This design was run with a modified .lib file in place of the original IHP SG13G2 PDK's. Gate delays, capacitances and power were changed (see the excerpt below), so these are not the results of the original IHP SG13G2. The PDK's .lef, .gds and wire RC files are unchanged.

[config.mk]
export PLATFORM = ihp-sg13g2
export DESIGN_NAME = fsk_modulate
export DESIGN_NICKNAME = d
export VERILOG_FILES = /design/src/rtl/fsk_modulate.sv
export SDC_FILE = /design/constraint.sdc
export NUM_CORES = 1
export LEC_CHECK = 0
export CORE_AREA = 18 18 104 107
export DETAILED_ROUTE_END_ITERATION = 6
export DIE_AREA = 0 0 122 125
export DONT_BUFFER_PORTS = 1
export LIB_FILES = /design/modified/sg13g2_stdcell_typ_1p20V_25C.lib
export PLACE_DENSITY = 0.66
export SETUP_SLACK_MARGIN = 0.5
export SLEW_MARGIN = 20
export SYNTH_ARGS = -nofsm -noshare
export SYNTH_HDL_FRONTEND = slang
export SYNTH_SLANG_ARGS = --single-unit
[constraint.sdc]
create_clock -name clk -period 1.1 [get_ports clk]
set_input_delay 0.055 -clock clk [delete_from_list [all_inputs] [get_ports clk]]
set_output_delay 0.055 -clock clk [all_outputs]
set_load 0.01 [all_outputs]
[src/rtl/fsk_modulate.sv]
// Serial FSK transmitter: sends a 14-bit codeword LSB first. Each bit is a burst of
// 2*WINDOW clocks at carrier period P1 (bit 1) or P0 (bit 0), plus a bit-rate strobe.
`timescale 1ns/1ps
module fsk_modulate #(
  parameter int WINDOW = 48,
  parameter int P1     = 8,
  parameter int P0     = 24
) (
  input  logic        clk,
  input  logic        reset,
  input  logic [13:0] Hamcode_in,
  input  logic        start,
  output logic        ready,
  output logic        busy,
  output logic        fsk_signal,
  output logic        clk_bitTransferRate,
  output logic [3:0]  bit_index,
  output logic        frame_done
);

  localparam int CYC_W = $clog2(2 * WINDOW);
  localparam int PMAX  = (P0 > P1) ? P0 : P1;
  localparam int CAR_W = $clog2(PMAX);

  localparam logic [CYC_W-1:0] CYC_LAST = CYC_W'(2 * WINDOW - 1);
  localparam logic [CYC_W-1:0] CYC_HALF = CYC_W'(WINDOW);
  localparam logic [3:0]       BIT_LAST = 4'd13;
  localparam logic [CAR_W-1:0] P1_LAST  = CAR_W'(P1 - 1);
  localparam logic [CAR_W-1:0] P0_LAST  = CAR_W'(P0 - 1);
  localparam logic [CAR_W-1:0] P1_HALF  = CAR_W'(P1 / 2);
  localparam logic [CAR_W-1:0] P0_HALF  = CAR_W'(P0 / 2);

  typedef enum logic {
    IDLE = 1'b0,
    SEND = 1'b1
  } state_t;

  state_t           state_q, state_d;
  logic [13:0]      sreg_q, sreg_d;
  logic [3:0]       bit_cnt_q, bit_cnt_d;
  logic [CYC_W-1:0] cyc_cnt_q, cyc_cnt_d;
  logic [CAR_W-1:0] car_cnt_q, car_cnt_d;

  // Carrier parameters follow the bit currently on the line.
  logic [CAR_W-1:0] car_last;
  logic [CAR_W-1:0] car_half;
  assign car_last = sreg_q[0] ? P1_LAST : P0_LAST;
  assign car_half = sreg_q[0] ? P1_HALF : P0_HALF;

  always_ff @(posedge clk) begin
    // NOTE: non-blocking assignments keep every flop sampling pre-edge values.
    if (reset) begin
      state_q   <= IDLE;
      sreg_q    <= '0;
      bit_cnt_q <= '0;
      cyc_cnt_q <= '0;
      car_cnt_q <= '0;
    end else begin
      state_q   <= state_d;
      sreg_q    <= sreg_d;
      bit_cnt_q <= bit_cnt_d;
      cyc_cnt_q <= cyc_cnt_d;
      car_cnt_q <= car_cnt_d;
    end
  end

  always_comb begin
    // NOTE: defaulting every _d first means no path leaves one unassigned (no latch).
    state_d   = state_q;
    sreg_d    = sreg_q;
    bit_cnt_d = bit_cnt_q;
    cyc_cnt_d = cyc_cnt_q;
    car_cnt_d = car_cnt_q;
    case (state_q)
      IDLE: begin
        if (start) begin
          state_d   = SEND;
          sreg_d    = Hamcode_in;
          bit_cnt_d = '0;
          cyc_cnt_d = '0;
          car_cnt_d = '0;
        end
      end
      SEND: begin
        if (cyc_cnt_q == CYC_LAST) begin
          // Bit boundary: next bit starts with a fresh carrier cycle.
          cyc_cnt_d = '0;
          car_cnt_d = '0;
          sreg_d    = {1'b0, sreg_q[13:1]};
          if (bit_cnt_q == BIT_LAST) begin
            state_d   = IDLE;
            bit_cnt_d = '0;
          end else begin
            bit_cnt_d = bit_cnt_q + 4'd1;
          end
        end else begin
          cyc_cnt_d = cyc_cnt_q + CYC_W'(1);
          car_cnt_d = (car_cnt_q == car_last) ? '0 : car_cnt_q + CAR_W'(1);
        end
      end
    endcase
  end

  always_comb begin
    busy                = (state_q == SEND);
    ready               = !busy;
    fsk_signal          = busy && (car_cnt_q < car_half);
    clk_bitTransferRate = busy && (cyc_cnt_q < CYC_HALF);
    bit_index           = bit_cnt_q;
    frame_done          = busy && (cyc_cnt_q == CYC_LAST) && (bit_cnt_q == BIT_LAST);
  end

endmodule
[ihp-sg13g2_excerpts/config.mk]
# Some lines of ihp-sg13g2/config.mk
# The design's config.mk overrides what is set with ?=.
export DONT_USE_CELLS += \
sg13g2_lgcp_1 \
sg13g2_sighold \
sg13g2_slgcp_1 \
sg13g2_dfrbp_2
export MIN_ROUTING_LAYER    ?= Metal2
export MAX_ROUTING_LAYER    ?= Metal5
[ihp-sg13g2_excerpts/tech.lef]
# Some lines of ihp-sg13g2/lef/sg13g2_tech.lef
LAYER Metal2
  TYPE ROUTING ;
  DIRECTION VERTICAL ;
  PITCH 0.48 ;
  WIDTH 0.20 ;
END Metal2
LAYER Metal3
  TYPE ROUTING ;
  DIRECTION HORIZONTAL ;
  PITCH 0.42 ;
  WIDTH 0.20 ;
END Metal3
LAYER Metal4
  TYPE ROUTING ;
  DIRECTION VERTICAL ;
  PITCH 0.48 ;
  WIDTH 0.20 ;
END Metal4
LAYER Metal5
  TYPE ROUTING ;
  DIRECTION HORIZONTAL ;
  PITCH 0.42 ;
  WIDTH 0.20 ;
END Metal5
# Some lines of ihp-sg13g2/lef/sg13g2_stdcell.lef
SITE CoreSite
  CLASS CORE ;
  SIZE 0.48 BY 3.78 ;
END CoreSite
[ihp-sg13g2_excerpts/setRC.tcl]
# Some lines of ihp-sg13g2/setRC.tcl
# Resistance in kohm and capacitance in pF, per um of wire. Final timing uses extracted values instead.
set_layer_rc -layer Metal2 -resistance 2.53519E-03 -capacitance 1.69121E-04
set_layer_rc -layer Metal3 -resistance 1.54329E-03 -capacitance 1.82832E-04
set_layer_rc -layer Metal4 -resistance 6.31424E-04 -capacitance 1.66454E-04
set_layer_rc -layer Metal5 -resistance 6.84051E-04 -capacitance 8.57431E-05
set_wire_rc -signal -resistance 2.07259E-03 -capacitance 1.73072E-04
set_wire_rc -clock -resistance 2.48603E-03 -capacitance 1.44812E-04
[ihp-sg13g2_excerpts/modified/cells.lib]
/* modified .lib: these are not the original PDK's values */
/* Excerpt of the modified library that the flow read. Cells: for some kinds of gate, the type with
   the most total area after synthesis of run 1. Some cells of the worst setup path after layout of
   run 1 are included. Delay tables are given for some arcs of that path, cut to the rows and
   columns near its slews and loads. The other tables are samples, cut to their first index points.
   Everything else is left out. */
/* /design/modified/sg13g2_stdcell_typ_1p20V_25C.lib (modified) */
library (sg13g2_stdcell_typ_1p20V_25C) {
  delay_model : table_lookup;
  capacitive_load_unit (1,pf);
  leakage_power_unit : "1pW";
  time_unit : "1ns";
  voltage_unit : "1V";
  nom_voltage : 1.2;
  power_lut_template (POWER_7x7ds1) {
    variable_1 : input_transition_time;
    variable_2 : total_output_net_capacitance;
  }
  lu_table_template (TIMING_DELAY_7x7ds1) {
    variable_1 : input_net_transition;
    variable_2 : total_output_net_capacitance;
  }
  power_lut_template (passive_POWER_7x1ds1) {
    variable_1 : input_transition_time;
  }
  cell (sg13g2_a21oi_1) {
    area : 9.072;
    pin (Y) {
      direction : "output";
      function : "!((A1*A2)+B1)";
      max_capacitance : 0.3;
      timing () {
        related_pin : "A1";
        timing_sense : negative_unate;
        timing_type : combinational;
        cell_fall (TIMING_DELAY_7x7ds1) {
          index_1 ("0.0186, 0.0966");
          index_2 ("0.001, 0.0234");
          values ( \
            "0.0454103, 0.154419", \
            "0.0789275, 0.20273" \
          );
        }
      }
    }
    pin (A1) {
      direction : "input";
      capacitance : 0.00235086;
    }
    pin (A2) {
      direction : "input";
      capacitance : 0.0023786;
    }
    pin (B1) {
      direction : "input";
      capacitance : 0.00224507;
    }
  }
  cell (sg13g2_a221oi_1) {
    area : 14.5152;
    cell_leakage_power : 191.006;
    pin (Y) {
      direction : "output";
      function : "!((A1*A2)+(B1*B2)+C1)";
      max_capacitance : 0.3;
      internal_power () {
        related_pin : "C1";
        rise_power (POWER_7x7ds1) {
          index_1 ("0.0186, 0.0966, 0.174");
          index_2 ("0.001, 0.0234");
          values ( \
            "0.0042873, 0.00464676", \
            "0.00412247, 0.00437183", \
            "0.00427731, 0.00437753" \
          );
        }
      }
    }
    pin (A1) {
      direction : "input";
      capacitance : 0.00231391;
    }
    pin (A2) {
      direction : "input";
      capacitance : 0.00234193;
    }
    pin (B1) {
      direction : "input";
      capacitance : 0.00228113;
    }
    pin (B2) {
      direction : "input";
      capacitance : 0.00235606;
    }
    pin (C1) {
      direction : "input";
      capacitance : 0.0022276;
    }
  }
  cell (sg13g2_and4_1) {
    area : 14.5152;
    cell_leakage_power : 107.855;
    pin (X) {
      direction : "output";
      function : "(A*B*C*D)";
      max_capacitance : 0.3;
      timing () {
        related_pin : "A";
        timing_sense : positive_unate;
        timing_type : combinational;
        cell_rise (TIMING_DELAY_7x7ds1) {
          index_1 ("0.0186, 0.0966, 0.174");
          index_2 ("0.001, 0.0234, 0.039");
          values ( \
            "0.127437, 0.220248, 0.271284", \
            "0.161123, 0.254703, 0.305648", \
            "0.188636, 0.283242, 0.334527" \
          );
        }
      }
    }
    pin (A) {
      direction : "input";
      capacitance : 0.00241717;
    }
    pin (B) {
      direction : "input";
      capacitance : 0.00254571;
    }
    pin (C) {
      direction : "input";
      capacitance : 0.00254101;
    }
    pin (D) {
      direction : "input";
      capacitance : 0.00254913;
    }
  }
  cell (sg13g2_buf_2) {
    area : 9.072;
    pin (X) {
      direction : "output";
      function : "A";
      max_capacitance : 0.6;
      timing () {
        related_pin : "A";
        timing_sense : positive_unate;
        timing_type : combinational;
        cell_fall (TIMING_DELAY_7x7ds1) {
          index_1 ("0.0186, 0.0966, 0.174");
          index_2 ("0.001, 0.0468, 0.078");
          values ( \
            "0.0818039, 0.164241, 0.211326", \
            "0.13042, 0.2146, 0.261798", \
            "0.162384, 0.249115, 0.296519" \
          );
        }
      }
    }
    pin (A) {
      direction : "input";
      capacitance : 0.00295976;
    }
  }
  cell (sg13g2_buf_8) {
    area : 23.5872;
    cell_leakage_power : 748.105;
    pin (X) {
      direction : "output";
      function : "A";
      max_capacitance : 2.4;
    }
    pin (A) {
      direction : "input";
      capacitance : 0.00967933;
    }
  }
  cell (sg13g2_dfrbpq_1) {
    area : 48.9888;
    cell_leakage_power : 413.518;
    pin (Q) {
      direction : "output";
      function : "IQ";
      max_capacitance : 0.3;
    }
    pin (CLK) {
      direction : "input";
      capacitance : 0.0025758;
      internal_power () {
        rise_power (passive_POWER_7x1ds1) {
          index_1 ("0.0186, 0.0966");
          values ( \
            "0.00983165, 0.00948784" \
          );
        }
      }
    }
    pin (D) {
      direction : "input";
      capacitance : 0.00132025;
    }
    pin (RESET_B) {
      direction : "input";
      capacitance : 0.00473059;
    }
    ff (IQ,IQN) {
      clear : "RESET_B'";
      clocked_on : "CLK";
      next_state : "D";
    }
  }
  cell (sg13g2_dfrbpq_2) {
    area : 50.8032;
    pin (Q) {
      direction : "output";
      function : "IQ";
      max_capacitance : 0.6;
      timing () {
        related_pin : "CLK";
        timing_sense : non_unate;
        timing_type : rising_edge;
        cell_rise (TIMING_DELAY_7x7ds1) {
          index_1 ("0.0186, 0.0966, 0.174");
          index_2 ("0.001, 0.0468, 0.078");
          values ( \
            "0.187576, 0.267954, 0.31674", \
            "0.229631, 0.309999, 0.358748", \
            "0.258401, 0.338751, 0.387454" \
          );
        }
      }
    }
    pin (CLK) {
      direction : "input";
      capacitance : 0.00258453;
    }
    pin (D) {
      direction : "input";
      capacitance : 0.00132365;
    }
    pin (RESET_B) {
      direction : "input";
      capacitance : 0.00477157;
    }
    ff (IQ,IQN) {
      clear : "RESET_B'";
      clocked_on : "CLK";
      next_state : "D";
    }
  }
  cell (sg13g2_inv_1) {
    area : 5.4432;
    cell_leakage_power : 71.8236;
    pin (Y) {
      direction : "output";
      function : "!(A)";
      max_capacitance : 0.3;
    }
    pin (A) {
      direction : "input";
      capacitance : 0.00332624;
    }
  }
  cell (sg13g2_inv_4) {
    area : 10.8864;
    pin (Y) {
      direction : "output";
      function : "!(A)";
      max_capacitance : 1.2;
      timing () {
        related_pin : "A";
        timing_sense : negative_unate;
        timing_type : combinational;
        cell_fall (TIMING_DELAY_7x7ds1) {
          index_1 ("0.0186, 0.0966, 0.174");
          index_2 ("0.001, 0.0936");
          values ( \
            "0.0162646, 0.0721143", \
            "0.0319803, 0.117677", \
            "0.0399339, 0.151627" \
          );
        }
      }
    }
    pin (A) {
      direction : "input";
      capacitance : 0.0130165;
    }
  }
  cell (sg13g2_nand3_1) {
    area : 9.072;
    cell_leakage_power : 91.544;
    pin (Y) {
      direction : "output";
      function : "!(A*B*C)";
      max_capacitance : 0.3;
      timing () {
        related_pin : "B";
        timing_sense : negative_unate;
        timing_type : combinational;
        cell_rise (TIMING_DELAY_7x7ds1) {
          index_1 ("0.0186, 0.0966");
          index_2 ("0.001, 0.0234");
          values ( \
            "0.0209714, 0.0660977", \
            "0.0405034, 0.0968603" \
          );
        }
      }
    }
    pin (A) {
      direction : "input";
      capacitance : 0.00334053;
    }
    pin (B) {
      direction : "input";
      capacitance : 0.00349101;
    }
    pin (C) {
      direction : "input";
      capacitance : 0.00345584;
    }
  }
  cell (sg13g2_nor3_1) {
    area : 9.072;
    cell_leakage_power : 72.2639;
    pin (Y) {
      direction : "output";
      function : "!(A+B+C)";
      max_capacitance : 0.3;
      timing () {
        related_pin : "A";
        timing_sense : negative_unate;
        timing_type : combinational;
        cell_rise (TIMING_DELAY_7x7ds1) {
          index_1 ("0.0186, 0.0966");
          index_2 ("0.001, 0.0234");
          values ( \
            "0.0637163, 0.22875", \
            "0.0849422, 0.251477" \
          );
        }
      }
      internal_power () {
        related_pin : "C";
        rise_power (POWER_7x7ds1) {
          index_1 ("0.0186, 0.0966, 0.174");
          index_2 ("0.001, 0.0234, 0.039");
          values ( \
            "0.00387251, 0.00429848, 0.0042901", \
            "0.00369653, 0.00401881, 0.00403847", \
            "0.00385005, 0.00394611, 0.00396653" \
          );
        }
      }
    }
    pin (A) {
      direction : "input";
      capacitance : 0.002469;
    }
    pin (B) {
      direction : "input";
      capacitance : 0.00247825;
    }
    pin (C) {
      direction : "input";
      capacitance : 0.00237698;
    }
  }
  cell (sg13g2_o21ai_1) {
    area : 9.072;
    cell_leakage_power : 187.427;
    pin (Y) {
      direction : "output";
      function : "!((A1+A2)*B1)";
      max_capacitance : 0.3;
      timing () {
        related_pin : "A1";
        timing_sense : negative_unate;
        timing_type : combinational;
        cell_rise (TIMING_DELAY_7x7ds1) {
          index_1 ("0.0186, 0.0966, 0.174");
          index_2 ("0.001, 0.0234, 0.039");
          values ( \
            "0.0528048, 0.176665, 0.261477", \
            "0.0753252, 0.202265, 0.287301", \
            "0.0899684, 0.224174, 0.309521" \
          );
        }
      }
    }
    pin (A1) {
      direction : "input";
      capacitance : 0.00306811;
    }
    pin (A2) {
      direction : "input";
      capacitance : 0.00303995;
    }
    pin (B1) {
      direction : "input";
      capacitance : 0.00292076;
    }
  }
  cell (sg13g2_or3_2) {
    area : 14.5152;
    cell_leakage_power : 173.793;
    pin (X) {
      direction : "output";
      function : "(A+B+C)";
      max_capacitance : 0.6;
    }
    pin (A) {
      direction : "input";
      capacitance : 0.00268912;
    }
    pin (B) {
      direction : "input";
      capacitance : 0.0026224;
    }
    pin (C) {
      direction : "input";
      capacitance : 0.00249258;
    }
  }
  cell (sg13g2_or4_1) {
    area : 14.5152;
    pin (X) {
      direction : "output";
      function : "(A+B+C+D)";
      max_capacitance : 0.3;
      timing () {
        related_pin : "A";
        timing_sense : positive_unate;
        timing_type : combinational;
        cell_fall (TIMING_DELAY_7x7ds1) {
          index_1 ("0.0186, 0.0966");
          index_2 ("0.001, 0.0234");
          values ( \
            "0.190051, 0.278758", \
            "0.21676, 0.305445" \
          );
        }
      }
    }
    pin (A) {
      direction : "input";
      capacitance : 0.00269136;
    }
    pin (B) {
      direction : "input";
      capacitance : 0.00259704;
    }
    pin (C) {
      direction : "input";
      capacitance : 0.00256297;
    }
    pin (D) {
      direction : "input";
      capacitance : 0.00247758;
    }
  }
  cell (sg13g2_tiehi) {
    area : 7.2576;
    cell_leakage_power : 60.9694;
    pin (L_HI) {
      direction : "output";
      function : "1";
    }
  }
  cell (sg13g2_xor2_1) {
    area : 14.5152;
    cell_leakage_power : 225.477;
    pin (X) {
      direction : "output";
      function : "(A^B)";
      max_capacitance : 0.3;
      timing () {
        related_pin : "A";
        timing_sense : non_unate;
        timing_type : combinational;
        cell_rise (TIMING_DELAY_7x7ds1) {
          index_1 ("0.0186, 0.0966");
          index_2 ("0.001, 0.0234, 0.039");
          values ( \
            "0.0458064, 0.14872, 0.219206", \
            "0.0681249, 0.174538, 0.245253" \
          );
        }
      }
    }
    pin (A) {
      direction : "input";
      capacitance : 0.00545801;
    }
    pin (B) {
      direction : "input";
      capacitance : 0.00487883;
    }
  }
}
Results with the modified .lib:
-- After elaboration in Yosys (flattened, before gate mapping)
Index checks and enable logic that the tools add are counted.
- input bits: 17
- output and inout port bits: 9
- register bits: 31
- add/sub/neg operators: 3
- bitwise logic cells: 1
- muxes and demuxes: 20
- equal/unequal tests: 5
- magnitude comparators: 2
- reduce and logical (&&, ||, !) cells: 6
- operators with widths (operator ; count):
    14-bit two-way mux ; 2
    14-bit one-hot mux with 2 select lines ; 1
    5-bit two-way mux ; 4
    4-bit two-way mux ; 4
    7-bit two-way mux ; 2
    7-bit one-hot mux with 2 select lines ; 1
    5-bit one-hot mux with 2 select lines ; 1
    4-bit one-hot mux with 2 select lines ; 1
    7-bit by 1-bit adder with 7-bit output, second input constant ; 1
    7-bit equality test, second input constant ; 1
    7-bit by 6-bit < comparator with 1-bit output, second input constant ; 1
    5-bit by 1-bit adder with 5-bit output, second input constant ; 1
    5-bit equality test ; 1
    5-bit by 4-bit < comparator with 1-bit output ; 1
    4-bit by 1-bit adder with 4-bit output, second input constant ; 1
    4-bit equality test, second input constant ; 1
    1-bit logical AND ; 4
    1-bit two-way mux ; 3
    2-bit by 1-bit inequality test with 1-bit output, second input constant ; 1
    2-bit inequality test, second input constant ; 1
    1-bit one-hot mux with 2 select lines ; 1
    2-bit AND reduction ; 1
    1-bit zero test ; 1
    1-bit inverter ; 1

-- Logic depth before layout (Yosys ltp)
Gate-level depths: netlist of run 1.
- depth after elaboration: 5
- mapped depth: 6
- mapped depth without buffers: 4

-- Worst setup path after synthesis of run 1
Ideal clock, no wire load.
- path kind: reg-to-reg
- start: reg cyc_cnt_q[0]
- end: reg sreg_q[8]
- clock period less this slack: 1.103 ns
- setup time: 0.139 ns
- arrival time: 0.964 ns
- required time: 0.961 ns
- slack: -0.003 ns
- cell stages (with the launch flop): 7
- cells stage by stage: dfrbpq_1 > nand3_1 > or4_1 > buf_8 > buf_16 > a221oi_1 > nor3_1
- longest elaborated chain between the ends: 3
- RTL lines (element ; line ; RTL):
    start: declaration ; 41 ; logic [CYC_W-1:0] cyc_cnt_q, cyc_cnt_d;
    start signal: assignment ; 62 ; cyc_cnt_q <= cyc_cnt_d;
    7-bit equality test ; 85 ; if (cyc_cnt_q == CYC_LAST) begin
    2-bit by 1-bit inequality test with 1-bit output (no line) ; -- ;
    2-bit AND reduction (no line) ; -- ;
    end signal: assignment ; 60 ; sreg_q <= sreg_d;
    end: declaration ; 39 ; logic [13:0] sreg_q, sreg_d;
No other way between the ends.
A chain may end at the register's enable or synchronous reset.

-- Final worst setup path of run 1
- start: reg state_q, in the netlist busy
- end: reg bit_cnt_q[1], in the netlist bit_index[1]
- longest elaborated chain between the ends: 3
- RTL lines (element ; line ; RTL):
    start: declaration ; 38 ; state_t state_q, state_d;
    start signal: assignment ; 59 ; state_q <= state_d;
    1-bit inverter ; -- ;
    2-bit inequality test (no line) ; -- ;
    2-bit AND reduction (no line) ; -- ;
    end signal: assignment ; 61 ; bit_cnt_q <= bit_cnt_d;
    end: declaration ; 40 ; logic [3:0] bit_cnt_q, bit_cnt_d;
Several ways; a longest one is shown, not always the timed one.

-- Cells and area after synthesis of run 1, for the excerpt's cell types
- instances and area (cell ; count ; area of all instances (um^2)):
    dfrbpq_1 ; 31 ; 1518.7
    nor3_1 ; 30 ; 272.2
    a221oi_1 ; 13 ; 188.7
    a21oi_1 ; 17 ; 154.2
    nand3_1 ; 12 ; 108.9
    o21ai_1 ; 9 ; 81.6
    buf_8 ; 3 ; 70.8
    and4_1 ; 3 ; 43.5
    inv_1 ; 4 ; 21.8
    buf_2 ; 2 ; 18.1
    or3_2 ; 1 ; 14.5
    or4_1 ; 1 ; 14.5
    xor2_1 ; 1 ; 14.5
    tiehi ; 1 ; 7.3
    types not in the excerpt (16) ; 73 ; 714.8
    all cells ; 201 ; 3244.0

-- Cell delays on the worst setup path of the routed design of run 1
Extracted parasitics: loads include the wires, and delays are computed at the effective capacitance, not at the whole load.
- path kind: reg-to-reg
- clock arrival at the launching flip-flop: 0.3213 ns
- arcs (cell ; pins ; transitions ; input wire delay (ns) ; input slew (ns) ; load (pF) ; cell delay (ns) ; arrival at the output (ns)):
    dfrbpq_2 ; CLK -> Q ; rise -> rise ; 0.0000 ; 0.0500 ; 0.0300 ; 0.2553 ; 0.5766
    inv_4 ; A -> Y ; rise -> fall ; 0.0004 ; 0.0806 ; 0.0181 ; 0.0433 ; 0.6204
    or4_1 ; A -> X ; fall -> fall ; 0.0002 ; 0.0293 ; 0.0103 ; 0.2304 ; 0.8510
    buf_2 ; A -> X ; fall -> fall ; 0.0001 ; 0.0650 ; 0.0103 ; 0.1276 ; 0.9787
    buf_8 ; A -> X ; fall -> fall ; 0.0001 ; 0.0396 ; 0.0369 ; 0.1147 ; 1.0935
    buf_1 ; A -> X ; fall -> fall ; 0.0004 ; 0.0388 ; 0.0100 ; 0.1119 ; 1.2058
    buf_8 ; A -> X ; fall -> fall ; 0.0000 ; 0.0536 ; 0.0207 ; 0.1161 ; 1.3220
    nand3_1 ; B -> Y ; fall -> rise ; 0.0004 ; 0.0324 ; 0.0028 ; 0.0281 ; 1.3505
    a21oi_1 ; A1 -> Y ; rise -> fall ; 0.0000 ; 0.0282 ; 0.0032 ; 0.0604 ; 1.4109
- arrival time: 1.4109 ns
- required time: 1.2969 ns
- slack: -0.1140 ns

Results with the modified .lib:
==> results of run 1 <==
-- layer usage --
layer,global-route usage (%),vias up,part of all wire [%]
Metal3,9.50,34,40
Metal2,18.6,819,58
Metal4,0,0,2.5
Metal1,-,906,-
Metal5,0,-,0
-- stage by stage --
| step | utilization, % | total power [mW] | setup TNS (ns) | setup WS, ns |
|---|---|---|---|---|
| after floorplan | - | 1.60 | 0 | 0.0172 |
| after global placement | 48.4 | 1.61 | 0 | 0.0382 |
| after detailed placement | 48.4 | 1.61 | 0 | 0.00686 |
| after CTS | 58.1 | 2.58 | -1.37 | -0.0976 |
| after global routing | 58.8 | 2.68 | -3.61 | -0.193 |
| final | 58.8 | 2.58 | -1.75 | -0.114 |
-- kinds of logic (layout without fill, tap and decap cells) --
| family | after synthesis | in the layout | synth area share, % |
|---|---|---|---|
| other | 1 | 31 | 0.224 |
| AO/OA/AOI/OAI | 42 | 42 | 14.1 |
| buffers and inverters | 18 | 74 | 7.05 |
| flip-flops | 31 | 31 | 46.8 |
| AND/OR/NAND/NOR | 108 | 108 | 31.4 |
| XOR/XNOR | 1 | 1 | 0.447 |
-- where the power goes --
group / internal (mW) / switching, mW
clock: 0.560 / 0.300
combinational: 0.183 / 0.112
sequential: 1.40 / 0.0200
total: 2.14 / 0.432
-- final cells by class --
cell class                 count  area [µm²]  share of cell area [%]
clock buffer                  16         181                    4.15
multi-input combinational    151        1600                    36.6
inverter                       4        27.2                   0.623
timing repair buffer          54         802                    18.3
sequential                    31        1530                    35.1
tie                           31         225                    5.15
-- cells in the mapped netlist, drive strengths merged --
cell type   n  share of area (%)
a21oi      17                4.8
a221oi     13                5.8
a22oi       3                1.0
and2        2               0.56
and3        1               0.39
and4        3                1.3
buf        14                6.4
dfrbpq     31                 47
inv         4               0.67
nand2       9                2.0
nand2b      5                1.4
nand3      12                3.4
nand3b      3                1.2
nand4       4                1.3
nor2       10                2.2
nor2b      20                5.6
nor3       30                8.4
nor4        5                2.0
o21ai       9                2.5
or2         1               0.28
or3         2               0.84
or4         1               0.45
tiehi       1               0.22
xor2        1               0.45
-- how the worst max path moves through the flow --
| stage | to | slack [ns] | cells after the start |
|---|---|---|---|
| 6_report | bit_index[1]$_SDFFE_PP0P_ | -0.11 | 8 |
| 5_1_grt | sreg_q[13]$_SDFFE_PP0P_ | -0.19 | 8 |
| 4_1_cts | frame_done | -0.1 | 4 |
| 3_5_place_dp | sreg_q[2]$_SDFFE_PP0P_ | 0.007 | 5 |
| 3_3_place_gp | sreg_q[4]$_SDFFE_PP0P_ | 0.04 | 4 |
| 2_1_floorplan | sreg_q[8]$_SDFFE_PP0P_ | 0.02 | 6 |
-- sequential cells by signal, summed over array words and instances (netlist names) --
name       flops
cyc_cnt_q      7
sreg_q        14
bit_index      4
busy           1
car_cnt_q      5
-- critical path, delay by kind of cell, from the launching register on --
kind / cells / cell delay, ns
AO/OA/AOI/OAI: 1 / 0.06
buffers and inverters: 5 / 0.51
AND/OR/NAND/NOR: 2 / 0.26
flip-flops: 1 / 0.26
-- what timing repair did --
item	in CTS	in global routing
resized for setup	54	7
gates cloned	0	0
endpoints found under the setup margin	40	40
hold endpoints to repair	31	31
pin swaps	18	5
setup buffers	18	2
==> qor.txt, run 1 <==
RUN STATUS
--------------------------------------------------------------------------------------
Status                                                                    finished with violations
Failing checks                                                            hold timing, setup timing

WORST HOLD PATH
--------------------------------------------------------------------------------------
Type of the worst min-delay path                                          primary input to flop
Instance count along the most critical hold path                                     1
Origin of the worst min-delay path                                               reset
Endpoint of the worst hold path                                           sreg_q[1]$_SDFFE_PP0P_

CLOCK NETWORK
--------------------------------------------------------------------------------------
Register clock-pin slew on the reported worst setup and hold paths             0.06 ns
Max H-tree Level                                                                     3
Number of clock sinks                                                               31
Inserted Clock Buffers                                                               9
Clock tree from TritonCTS                                                         done
Number of buffers on the longest clock path                                          2
Root Driver                                                                      buf_4
Clock Latency Late Sink                                                        0.33 ns

SETUP PATH
--------------------------------------------------------------------------------------
Most common cell type on the critical path                                       buf_8
Startpoint of the most critical register-to-register path                 busy$_SDFF_PP0_
Kind of start point of the critical path                                          flop
Library cell contributing the largest single delay on the critical path       dfrbpq_2
CP cell instances                                                         inv_4 > or4_1 > buf_2 > buf_8 > buf_1 > buf_8 > nand3_1 > a21oi_1
Reg-to-reg endpoint                                                       bit_index[1]$_SDFFE_PP0P_
Worst reg-to-reg setup slack                                                  -0.11 ns
Reg2reg path depth                                                                   8
Max FO, Critical Path                                                                4
Arr. time, crit path                                                           1.41 ns
CP Capture Type                                                                   flop
Critical path launch point                                                busy$_SDFF_PP0_
Class of the most critical setup path                                     flop to flop
Required time at the worst-slack endpoint                                      1.30 ns
Delay of the slowest cell on the worst path                                    0.26 ns

DIE
--------------------------------------------------------------------------------------
Die H                                                                           125 µm
Die area                                                                    0.0153 mm²
Tap cell instance count                                                              0
Starting Density                                                                 43.7%
Site Rows                                                                           23
Floorplan Core Area                                                        0.00743 mm²
IO Count                                                                            26
Width of the die                                                                122 µm

PLACED DESIGN
--------------------------------------------------------------------------------------
Weighted congestion reported at the end of routability-driven placement          0.476
Dpl cell area                                                              0.00359 mm²
I/O Buffers                                                                          0
Cells after DPL                                                                    251
Half-perimeter wire length of the detailed placement result                    4.61 mm

GLOBAL ROUTING
--------------------------------------------------------------------------------------
Overall Global Routing Usage                                                     6.80%
Number of antenna violations at the first check in global routing                    0
Grt ovf                                                                              0
Via count of the first global-routing pass                                        1782
Pin count of the biggest net entering global routing                                31
First-pass GRT wire length                                                     11.3 mm

TIMING
--------------------------------------------------------------------------------------
Final Hold Vio Count                                                                31
Fmax                                                                           824 MHz
Final Max Slew Viols                                                                 0
Unrepaired setup endpoints after global routing                                   true
Max-fanout violation count                                                           0
Final Cycle Share                                                                 110%
Rel. slew slack                                                                  89.7%
Final worst-path setup slack                                                 -0.114 ns
Post-layout minimum cycle time                                                 1.21 ns
Fin Clk Skew                                                                0.00986 ns
Hold Slack                                                                   -0.226 ns
Finish-stage setup viols                                                            21
Transition time at the pin with the least slew margin                         0.259 ns

FINISH
--------------------------------------------------------------------------------------
Most frequent cells in the layout                                         buf_1, tiehi, nor3_1
Commonest non-fill, non-tap cell in the layout                                   buf_1
Final non-filler cell area                                                 0.00437 mm²
Proportion of layout cells with a drive suffix above 1                           23.3%
Net count of the finished layout                                                   299
Syn-to-layout area delta                                                         34.7%
Filler cell count                                                                  412
Count of non-filler cells in the finished layout                                   287
Antenna diodes                                                                       0

DETAILED ROUTING
--------------------------------------------------------------------------------------
TritonRoute pass-1 iters                                                             4
Wirelength per Cell                                                            24.5 µm
Post-route DRC violation count                                                       0
Metal4 WL                                                                       178 µm
Total Wirelength                                                               7.04 mm
DR vias/cell                                                                      6.13
Count of vias placed by the detailed router                                       1759
Number of routed nets with antenna violations                                        0
Metal3 layer wire length in the routed design                                  2.80 mm
Metal2 wire length                                                             4.06 mm
Violation count after the first detailed-route iteration                           130

POWER AND IR DROP
--------------------------------------------------------------------------------------
Highest ir drop seen on vdd                                                    6.85 mV
Standby leakage power                                                           223 nW
Power per cell area                                                         590 mW/mm²

SYNTH
--------------------------------------------------------------------------------------
Count of cell types in the netlist                                                  30
Count of state elements after synthesis                                             31
Count of warnings emitted by yosys                                                   1
Cell area after synthesis                                                  0.00324 mm²
Part of the Yosys area used for sequential elements                              46.8%
Syn_area_per_cell                                                             16.1 µm²
Synthesized instance count                                                         201

RUN
--------------------------------------------------------------------------------------
Max-cap check violation count                                                        0

Note: power is estimated with default switching activity, not from simulation.
==> run 2, diff against run 1 <==
--- a/config.mk
+++ b/config.mk
@@ -6,6 +6,7 @@
 export NUM_CORES = 1
 export LEC_CHECK = 0
 export CORE_AREA = 18 18 104 107
+export CTS_BUF_LIST = sg13g2_buf_8
 export DETAILED_ROUTE_END_ITERATION = 6
 export DIE_AREA = 0 0 122 125
 export DONT_BUFFER_PORTS = 1
Results with the modified .lib:
==> run 2 against run 1 <==
Compared with the run above: the flow still finishes with violations (hold timing, setup timing); sequential power hardly changed; maximum frequency is 0.39% lower; count of clock-buffer cells in the layout is 7 lower; core utilization is 1.1 points higher; combinational power is 2% lower; sequential share of layout area is 0.54 points lower; critical path depth is 1 lower; via count is 0.23% higher; first-iteration DRC count is 34% higher; critical endpoint is now bit_index[3]$_SDFFE_PP0P_; cell area is 1.9% higher; routed wire length is 1.9% higher.
==> qor.txt, run 2 (synthesis gave the netlist of run 1 again) <==
RUN STATUS
--------------------------------------------------------------------------------------
Status                                                                    finished with violations
Failing checks                                                            hold timing, setup timing

DETAILED ROUTING
--------------------------------------------------------------------------------------
Wirelength per Cell                                                            24.4 µm   -0.51%
Violation count after the first detailed-route iteration                           174   +34%
TritonRoute pass-1 iters                                                             4   unchanged
DR vias/cell                                                                      6.00   -2.2%
Total Wirelength                                                               7.18 mm   +1.9%
Post-route DRC violation count                                                       0   unchanged
Number of routed nets with antenna violations                                        0   unchanged
Count of vias placed by the detailed router                                       1763   +0.23%

TIMING
--------------------------------------------------------------------------------------
Finish-stage setup viols                                                            19   -9.5%
Fin Clk Skew                                                                0.00485 ns   -0.00501 ns
Final Cycle Share                                                                 111%   +0.43 points
Unrepaired setup endpoints after global routing                                   true
Final Max Slew Viols                                                                 0   unchanged
Hold Slack                                                                   -0.141 ns   +0.0852 ns
Max-fanout violation count                                                           0   unchanged
Rel. slew slack                                                                  90.2%   +0.58 points
Transition time at the pin with the least slew margin                         0.245 ns   -0.0147 ns
Final worst-path setup slack                                                 -0.119 ns   -0.00477 ns
Fmax                                                                           820 MHz   -0.39%
Final Hold Vio Count                                                                31   unchanged
Post-layout minimum cycle time                                                 1.22 ns   +0.00477 ns

DIE
--------------------------------------------------------------------------------------
Die H                                                                           125 µm   unchanged
Floorplan Core Area                                                        0.00743 mm²   unchanged
IO Count                                                                            26   unchanged
Site Rows                                                                           23   unchanged
Width of the die                                                                122 µm   unchanged
Tap cell instance count                                                              0   unchanged
Die area                                                                    0.0153 mm²   unchanged
Starting Density                                                                 43.7%   unchanged

SETUP PATH
--------------------------------------------------------------------------------------
Class of the most critical setup path                                     flop to flop
Startpoint of the most critical register-to-register path                 cyc_cnt_q[1]$_SDFFE_PP0P_
Max FO, Critical Path                                                                4   unchanged
Worst reg-to-reg setup slack                                                  -0.12 ns   about the same
Reg2reg path depth                                                                   7   -1
Reg-to-reg endpoint                                                       bit_index[3]$_SDFFE_PP0P_
Required time at the worst-slack endpoint                                      1.21 ns   -0.09 ns
Critical path launch point                                                cyc_cnt_q[1]$_SDFFE_PP0P_
CP Capture Type                                                                   flop
Arr. time, crit path                                                           1.33 ns   -0.08 ns
Kind of start point of the critical path                                          flop

POWER AND IR DROP
--------------------------------------------------------------------------------------
Total design power                                                             3.01 mW   +17%
Standby leakage power                                                           220 nW   -1.3%
Highest ir drop seen on vdd                                                    5.65 mV   -18%
Power per cell area                                                         676 mW/mm²   +15%

PLACED DESIGN
--------------------------------------------------------------------------------------
Half-perimeter wire length of the detailed placement result                    4.61 mm   unchanged
I/O Buffers                                                                          0   unchanged
Weighted congestion reported at the end of routability-driven placement          0.476   unchanged
Cells after DPL                                                                    251   unchanged

FINISH
--------------------------------------------------------------------------------------
Commonest non-fill, non-tap cell in the layout                                   buf_1
Flip-flop count of the largest register, all copies and words added                 14   unchanged
Most frequent cells in the layout                                         buf_1, tiehi, nor2b_1, nor3_1
Syn-to-layout area delta                                                         37.3%
Proportion of layout cells with a drive suffix above 1                           26.9%   +3.5 points
Register bank with the most flops                                               sreg_q
Antenna diodes                                                                       0   unchanged
Net count of the finished layout                                                   306   +2.3%
Count of non-filler cells in the finished layout                                   294   +2.4%
Top flop regs                                                             sreg_q x14, cyc_cnt_q x7, car_cnt_q x5

GLOBAL ROUTING
--------------------------------------------------------------------------------------
Grt ovf                                                                              0   unchanged
Via count of the first global-routing pass                                        1748   -1.9%
First-pass GRT wire length                                                     11.1 mm   -2.2%
Number of antenna violations at the first check in global routing                    0   unchanged
Overall Global Routing Usage                                                     6.52%   -0.28 points
Pin count of the biggest net entering global routing                                31   unchanged

CLOCK NETWORK
--------------------------------------------------------------------------------------
Clock tree from TritonCTS                                                         done
Root Driver                                                                      buf_8
Max H-tree Level                                                                     3   unchanged
Number of buffers on the longest clock path                                          2   unchanged
Clock Latency Late Sink                                                        0.25 ns   -0.08 ns
Inserted Clock Buffers                                                               9   unchanged
Number of clock sinks                                                               31   unchanged
Register clock-pin slew on the reported worst setup and hold paths             0.04 ns   -0.02 ns

WORST HOLD PATH
--------------------------------------------------------------------------------------
Type of the worst min-delay path                                          primary input to flop
Origin of the worst min-delay path                                               reset
Instance count along the most critical hold path                                     1   unchanged
Endpoint of the worst hold path                                           sreg_q[1]$_SDFFE_PP0P_

RUN
--------------------------------------------------------------------------------------
Max-cap check violation count                                                        0   unchanged

## run 2: worst max path at each step
stage	endpoint	cells after the start	slack (ns)
2_1_floorplan	sreg_q[8]$_SDFFE_PP0P_	6	0.02
3_3_place_gp	sreg_q[4]$_SDFFE_PP0P_	4	0.04
3_5_place_dp	sreg_q[2]$_SDFFE_PP0P_	5	0.007
4_1_cts	sreg_q[9]$_SDFFE_PP0P_	6	-0.04
5_1_grt	bit_index[3]$_SDFFE_PP0P_	7	-0.19
6_report	bit_index[3]$_SDFFE_PP0P_	7	-0.12
## run 2: worst max-delay path: stages (launching register included)
cell and delay, ns:
dfrbpq_2 0.22, nand3_1 0.08, buf_2 0.15, buf_1 0.11
buf_2 0.11, or3_2 0.23, o21ai_1 0.10, a21oi_2 0.09
## run 2: stage by stage
step / utilization (%) / setup slack, ns / hold slack, ns / TNS [ns] / cell area (µm²)
final: 60.0 / -0.119 / -0.141 / -1.06 / 4450
after global routing: 60.0 / -0.191 / -0.158 / -2.25 / 4450
after global placement: 48.4 / 0.0382 / 0.124 / 0 / 3590
after floorplan: - / 0.0172 / 0.167 / 0 / 3570
after CTS: 56.0 / -0.0444 / -0.146 / -0.301 / 4160
after detailed placement: 48.4 / 0.00686 / 0.125 / 0 / 3590
## run 2: cell type report
class	count	area (µm²)
clock buffers	9	212
clock inverters	7	38.1
fillers	402	2970
inverters	4	27.2
multi-input cells	151	1670
flip-flops and latches	31	1540
tie cells	31	225
repair buffers	61	746
## run 2: layer usage
| metal | vias to the layer above | GRT usage [%] | wire, µm |
|---|---|---|---|
| Metal5 | - | 0 | 0 |
| Metal4 | 0 | 0 | 168 |
| Metal3 | 34 | 9.43 | 2780 |
| Metal2 | 812 | 17.4 | 4230 |
| Metal1 | 917 | - | - |
## run 2: timing repair
item / CTS / global route
hold endpoints to repair: 31 / 31
setup buffers: 16 / 11
gates resized for setup: 41 / 26
setup endpoints to repair: 39 / 39
pin swaps: 20 / 20
## run 2: power breakdown
group          switching (mW)  internal, mW
combinational           0.114         0.175
sequential             0.0210          1.41
clock                   0.362         0.930
==> run 3, diff against run 2 <==
--- a/config.mk
+++ b/config.mk
@@ -10,8 +10,9 @@
 export DETAILED_ROUTE_END_ITERATION = 6
 export DIE_AREA = 0 0 122 125
 export DONT_BUFFER_PORTS = 1
+export HOLD_SLACK_MARGIN = 0.15
 export LIB_FILES = /design/modified/sg13g2_stdcell_typ_1p20V_25C.lib
-export PLACE_DENSITY = 0.66
+export PLACE_DENSITY = 0.64
 export SETUP_SLACK_MARGIN = 0.5
 export SLEW_MARGIN = 20
 export SYNTH_ARGS = -nofsm -noshare
==> constraint.sdc (replaced) <==
create_clock -name clk -period 1.4 [get_ports clk]
set_input_delay 0.07 -clock clk [delete_from_list [all_inputs] [get_ports clk]]
set_output_delay 0.07 -clock clk [all_outputs]
set_load 0.01 [all_outputs]
Results with the modified .lib:
==> run 3 against run 2 <==
Compared with the run above: the run ends with hold timing unresolved; global-route usage fell by 0.38 points; non-clock buffer count shrank 25; sequential cell count unchanged; total power down 24%; clock power shrank 21%; hold slack gained 0.014 ns; critical path depth down 1; die area unchanged; clock skew rose by 0.0021 ns; register-to-register slack better by 0.32 ns; critical path type unchanged; largest power group unchanged.
==> qor.txt, run 3 (synthesis gave the netlist of run 1 again) <==
GLOBAL ROUTING
--------------------------------------------------------------------------------------
Overall Global Routing Usage                                                     6.15%   -0.38 points
Via count of the first global-routing pass                                        1667   -4.6%
First-pass GRT wire length                                                     10.3 mm   -6.9%
Number of antenna violations at the first check in global routing                    0   unchanged
Grt ovf                                                                              0   unchanged
Pin count of the biggest net entering global routing                                31   unchanged

CLOCK NETWORK
--------------------------------------------------------------------------------------
Inserted Clock Buffers                                                               9   unchanged
Register clock-pin slew on the reported worst setup and hold paths             0.04 ns   about the same
Clock tree from TritonCTS                                                         done
Hold-fix buffers, CTS                                                                2
Max H-tree Level                                                                     3   unchanged
Root Driver                                                                      buf_8
Number of clock sinks                                                               31   unchanged
Clock Latency Late Sink                                                        0.25 ns   about the same
Number of buffers on the longest clock path                                          2   unchanged

DIE
--------------------------------------------------------------------------------------
Die H                                                                           125 µm   unchanged
Starting Density                                                                 43.7%   unchanged
Width of the die                                                                122 µm   unchanged
Site Rows                                                                           23   unchanged
Die area                                                                    0.0153 mm²   unchanged
Floorplan Core Area                                                        0.00743 mm²   unchanged
Tap cell instance count                                                              0   unchanged
IO Count                                                                            26   unchanged

TIMING
--------------------------------------------------------------------------------------
Finish-stage setup viols                                                             0   -19
Fmax                                                                           834 MHz   +1.6%
Sum of negative setup slack                                                       0 ns   +1.06 ns
Transition time at the pin with the least slew margin                         0.232 ns   -0.0129 ns
Unrepaired setup endpoints after global routing                                   true
Final Hold Vio Count                                                                28   -9.7%
Hold Slack                                                                   -0.127 ns   +0.0139 ns
Final worst-path setup slack                                                  0.200 ns   +0.319 ns
Max-fanout violation count                                                           0   unchanged
Rel. slew slack                                                                  90.8%   +0.51 points
Final Max Slew Viols                                                                 0   unchanged
Fin Clk Skew                                                                0.00696 ns   +0.00211 ns
Final Cycle Share                                                                85.7%   -25 points
Post-layout minimum cycle time                                                 1.20 ns   -0.0192 ns

DETAILED ROUTING
--------------------------------------------------------------------------------------
DR vias/cell                                                                      6.24   +4.0%
Total Wirelength                                                               6.36 mm   -11%
TritonRoute pass-1 iters                                                             4   unchanged
Violation count after the first detailed-route iteration                            98   -44%
Post-route DRC violation count                                                       0   unchanged
Number of routed nets with antenna violations                                        0   unchanged
Wirelength per Cell                                                            23.6 µm   -3.2%
Count of vias placed by the detailed router                                       1678   -4.8%

POWER AND IR DROP
--------------------------------------------------------------------------------------
Cell internal power dissipation                                                1.92 mW   -24%
Sequential group share of total power                                            48.8%   +1.3 points
Net Sw Frac                                                                      16.4%   -0.072 points
Logic gate share of total power                                                   6.8%   -2.8 points
Clock share of power                                                             44.4%   +1.5 points
Standby leakage power                                                           239 nW   +8.4%
Psw                                                                           0.378 mW   -24%
Highest ir drop seen on vdd                                                    3.72 mV   -34%
Power per cell area                                                         576 mW/mm²   -15%

FINISH
--------------------------------------------------------------------------------------
Flip-flop count of the largest register, all copies and words added                 14   unchanged
Top flop regs                                                             sreg_q x14, cyc_cnt_q x7, car_cnt_q x5
Filler cell count                                                                  438   +9.0%
Most frequent cells in the layout                                         tiehi, dfrbpq_1, nor3_1
Commonest non-fill, non-tap cell in the layout                                   tiehi
Syn-to-layout area delta                                                         23.1%
Antenna diodes                                                                       0   unchanged
Register bank with the most flops                                               sreg_q
Net count of the finished layout                                                   281   -8.2%
Proportion of layout cells with a drive suffix above 1                           17.1%   -9.8 points
Count of non-filler cells in the finished layout                                   269   -8.5%
Final core occ                                                                   53.8%   -6.2 points

RUN STATUS
--------------------------------------------------------------------------------------
Failing checks                                                             hold timing
Status                                                                    finished with violations

SETUP PATH
--------------------------------------------------------------------------------------
Reg2reg path depth                                                                   6   -1
Arr. time, crit path                                                           1.32 ns   about the same
Startpoint of the most critical register-to-register path                 cyc_cnt_q[0]$_SDFFE_PP0P_
Required time at the worst-slack endpoint                                      1.52 ns   +0.31 ns
CP Capture Type                                                                   flop
Worst reg-to-reg setup slack                                                   0.20 ns   +0.32 ns
Kind of start point of the critical path                                          flop
Reg-to-reg endpoint                                                       sreg_q[5]$_SDFFE_PP0P_
Max FO, Critical Path                                                                8   +4
Class of the most critical setup path                                     flop to flop

PLACED DESIGN
--------------------------------------------------------------------------------------
Cells after DPL                                                                    237   -5.6%
I/O Buffers                                                                          0   unchanged
Weighted congestion reported at the end of routability-driven placement          0.468   -1.7%
Half-perimeter wire length of the detailed placement result                    4.40 mm   -4.4%
Pre-CTS setup slack                                                           0.139 ns   +0.132 ns

WORST HOLD PATH
--------------------------------------------------------------------------------------
Type of the worst min-delay path                                          primary input to flop
Endpoint of the worst hold path                                           sreg_q[10]$_SDFFE_PP0P_
Instance count along the most critical hold path                                     1   unchanged
Origin of the worst min-delay path                                               reset

RUN
--------------------------------------------------------------------------------------
Max-cap check violation count                                                        0   unchanged

run 3: layer usage:
layer | track usage, % | routed length [µm] | vias to the layer above
Metal3 | 9.45 | 2670 | 44
Metal1 | - | - | 867
Metal4 | 0 | 204 | 0
Metal5 | 0 | 0 | -
Metal2 | 15.7 | 3480 | 767
run 3: area by class of cell:
class / count / area, µm² / share of cell area [%]
Multi-Input combinational cell: 151 / 1550 / 38.9
Clock inverter: 7 / 38.1 / 0.954
Inverter: 4 / 27.2 / 0.682
Tie cell: 31 / 225 / 5.63
Sequential cell: 31 / 1530 / 38.2
Timing Repair Buffer: 36 / 410 / 10.3
Clock buffer: 9 / 212 / 5.32
run 3: critical path: stages (launching register included):
cell and delay [ns]:
dfrbpq_2 0.21, nand3_1 0.10, or4_1 0.26, buf_2 0.16, buf_8 0.13, a221oi_1 0.15, nor3_1 0.06
run 3: per-stage QoR:
| stage | power [mW] | instance area [µm²] |
|---|---|---|
| floorplan | 1.24 | 3510 |
| global placement | 1.25 | 3440 |
| detailed placement | 1.26 | 3440 |
| CTS | 2.30 | 3960 |
| global route | 2.37 | 3990 |
| finish | 2.30 | 3990 |
run 3: what timing repair did:
item / CTS / global route
gates resized for setup: 24 / 8
setup endpoints to repair: 35 / 35
setup buffers: 14 / 0
hold endpoints to repair: 31 / 28
pin swaps: 9 / 2
run 3: how the worst max path moves through the flow:
| stage | end | start | cells after the start | slack (ns) |
|---|---|---|---|---|
| 4_1_cts | frame_done | busy$_SDFF_PP0_ | 4 | 0.20 |
| 5_1_grt | frame_done | cyc_cnt_q[0]$_SDFFE_PP0P_ | 4 | 0.12 |
| 3_5_place_dp | sreg_q[5]$_SDFFE_PP0P_ | cyc_cnt_q[0]$_SDFFE_PP0P_ | 5 | 0.14 |
| 3_3_place_gp | sreg_q[5]$_SDFFE_PP0P_ | cyc_cnt_q[0]$_SDFFE_PP0P_ | 5 | 0.17 |
| 2_1_floorplan | sreg_q[8]$_SDFFE_PP0P_ | cyc_cnt_q[2]$_SDFFE_PP0P_ | 6 | 0.32 |
| 6_report | sreg_q[5]$_SDFFE_PP0P_ | cyc_cnt_q[0]$_SDFFE_PP0P_ | 6 | 0.20 |
run 3: power by group through the flow:
stage	combinational, mW	sequential [mW]	clock [mW]
2_1_floorplan	0.115	1.13	0
3_3_place_gp	0.120	1.13	0
3_5_place_dp	0.120	1.14	0
4_1_cts	0.146	1.12	1.03
5_1_grt	0.172	1.12	1.08
6_report	0.156	1.12	1.02
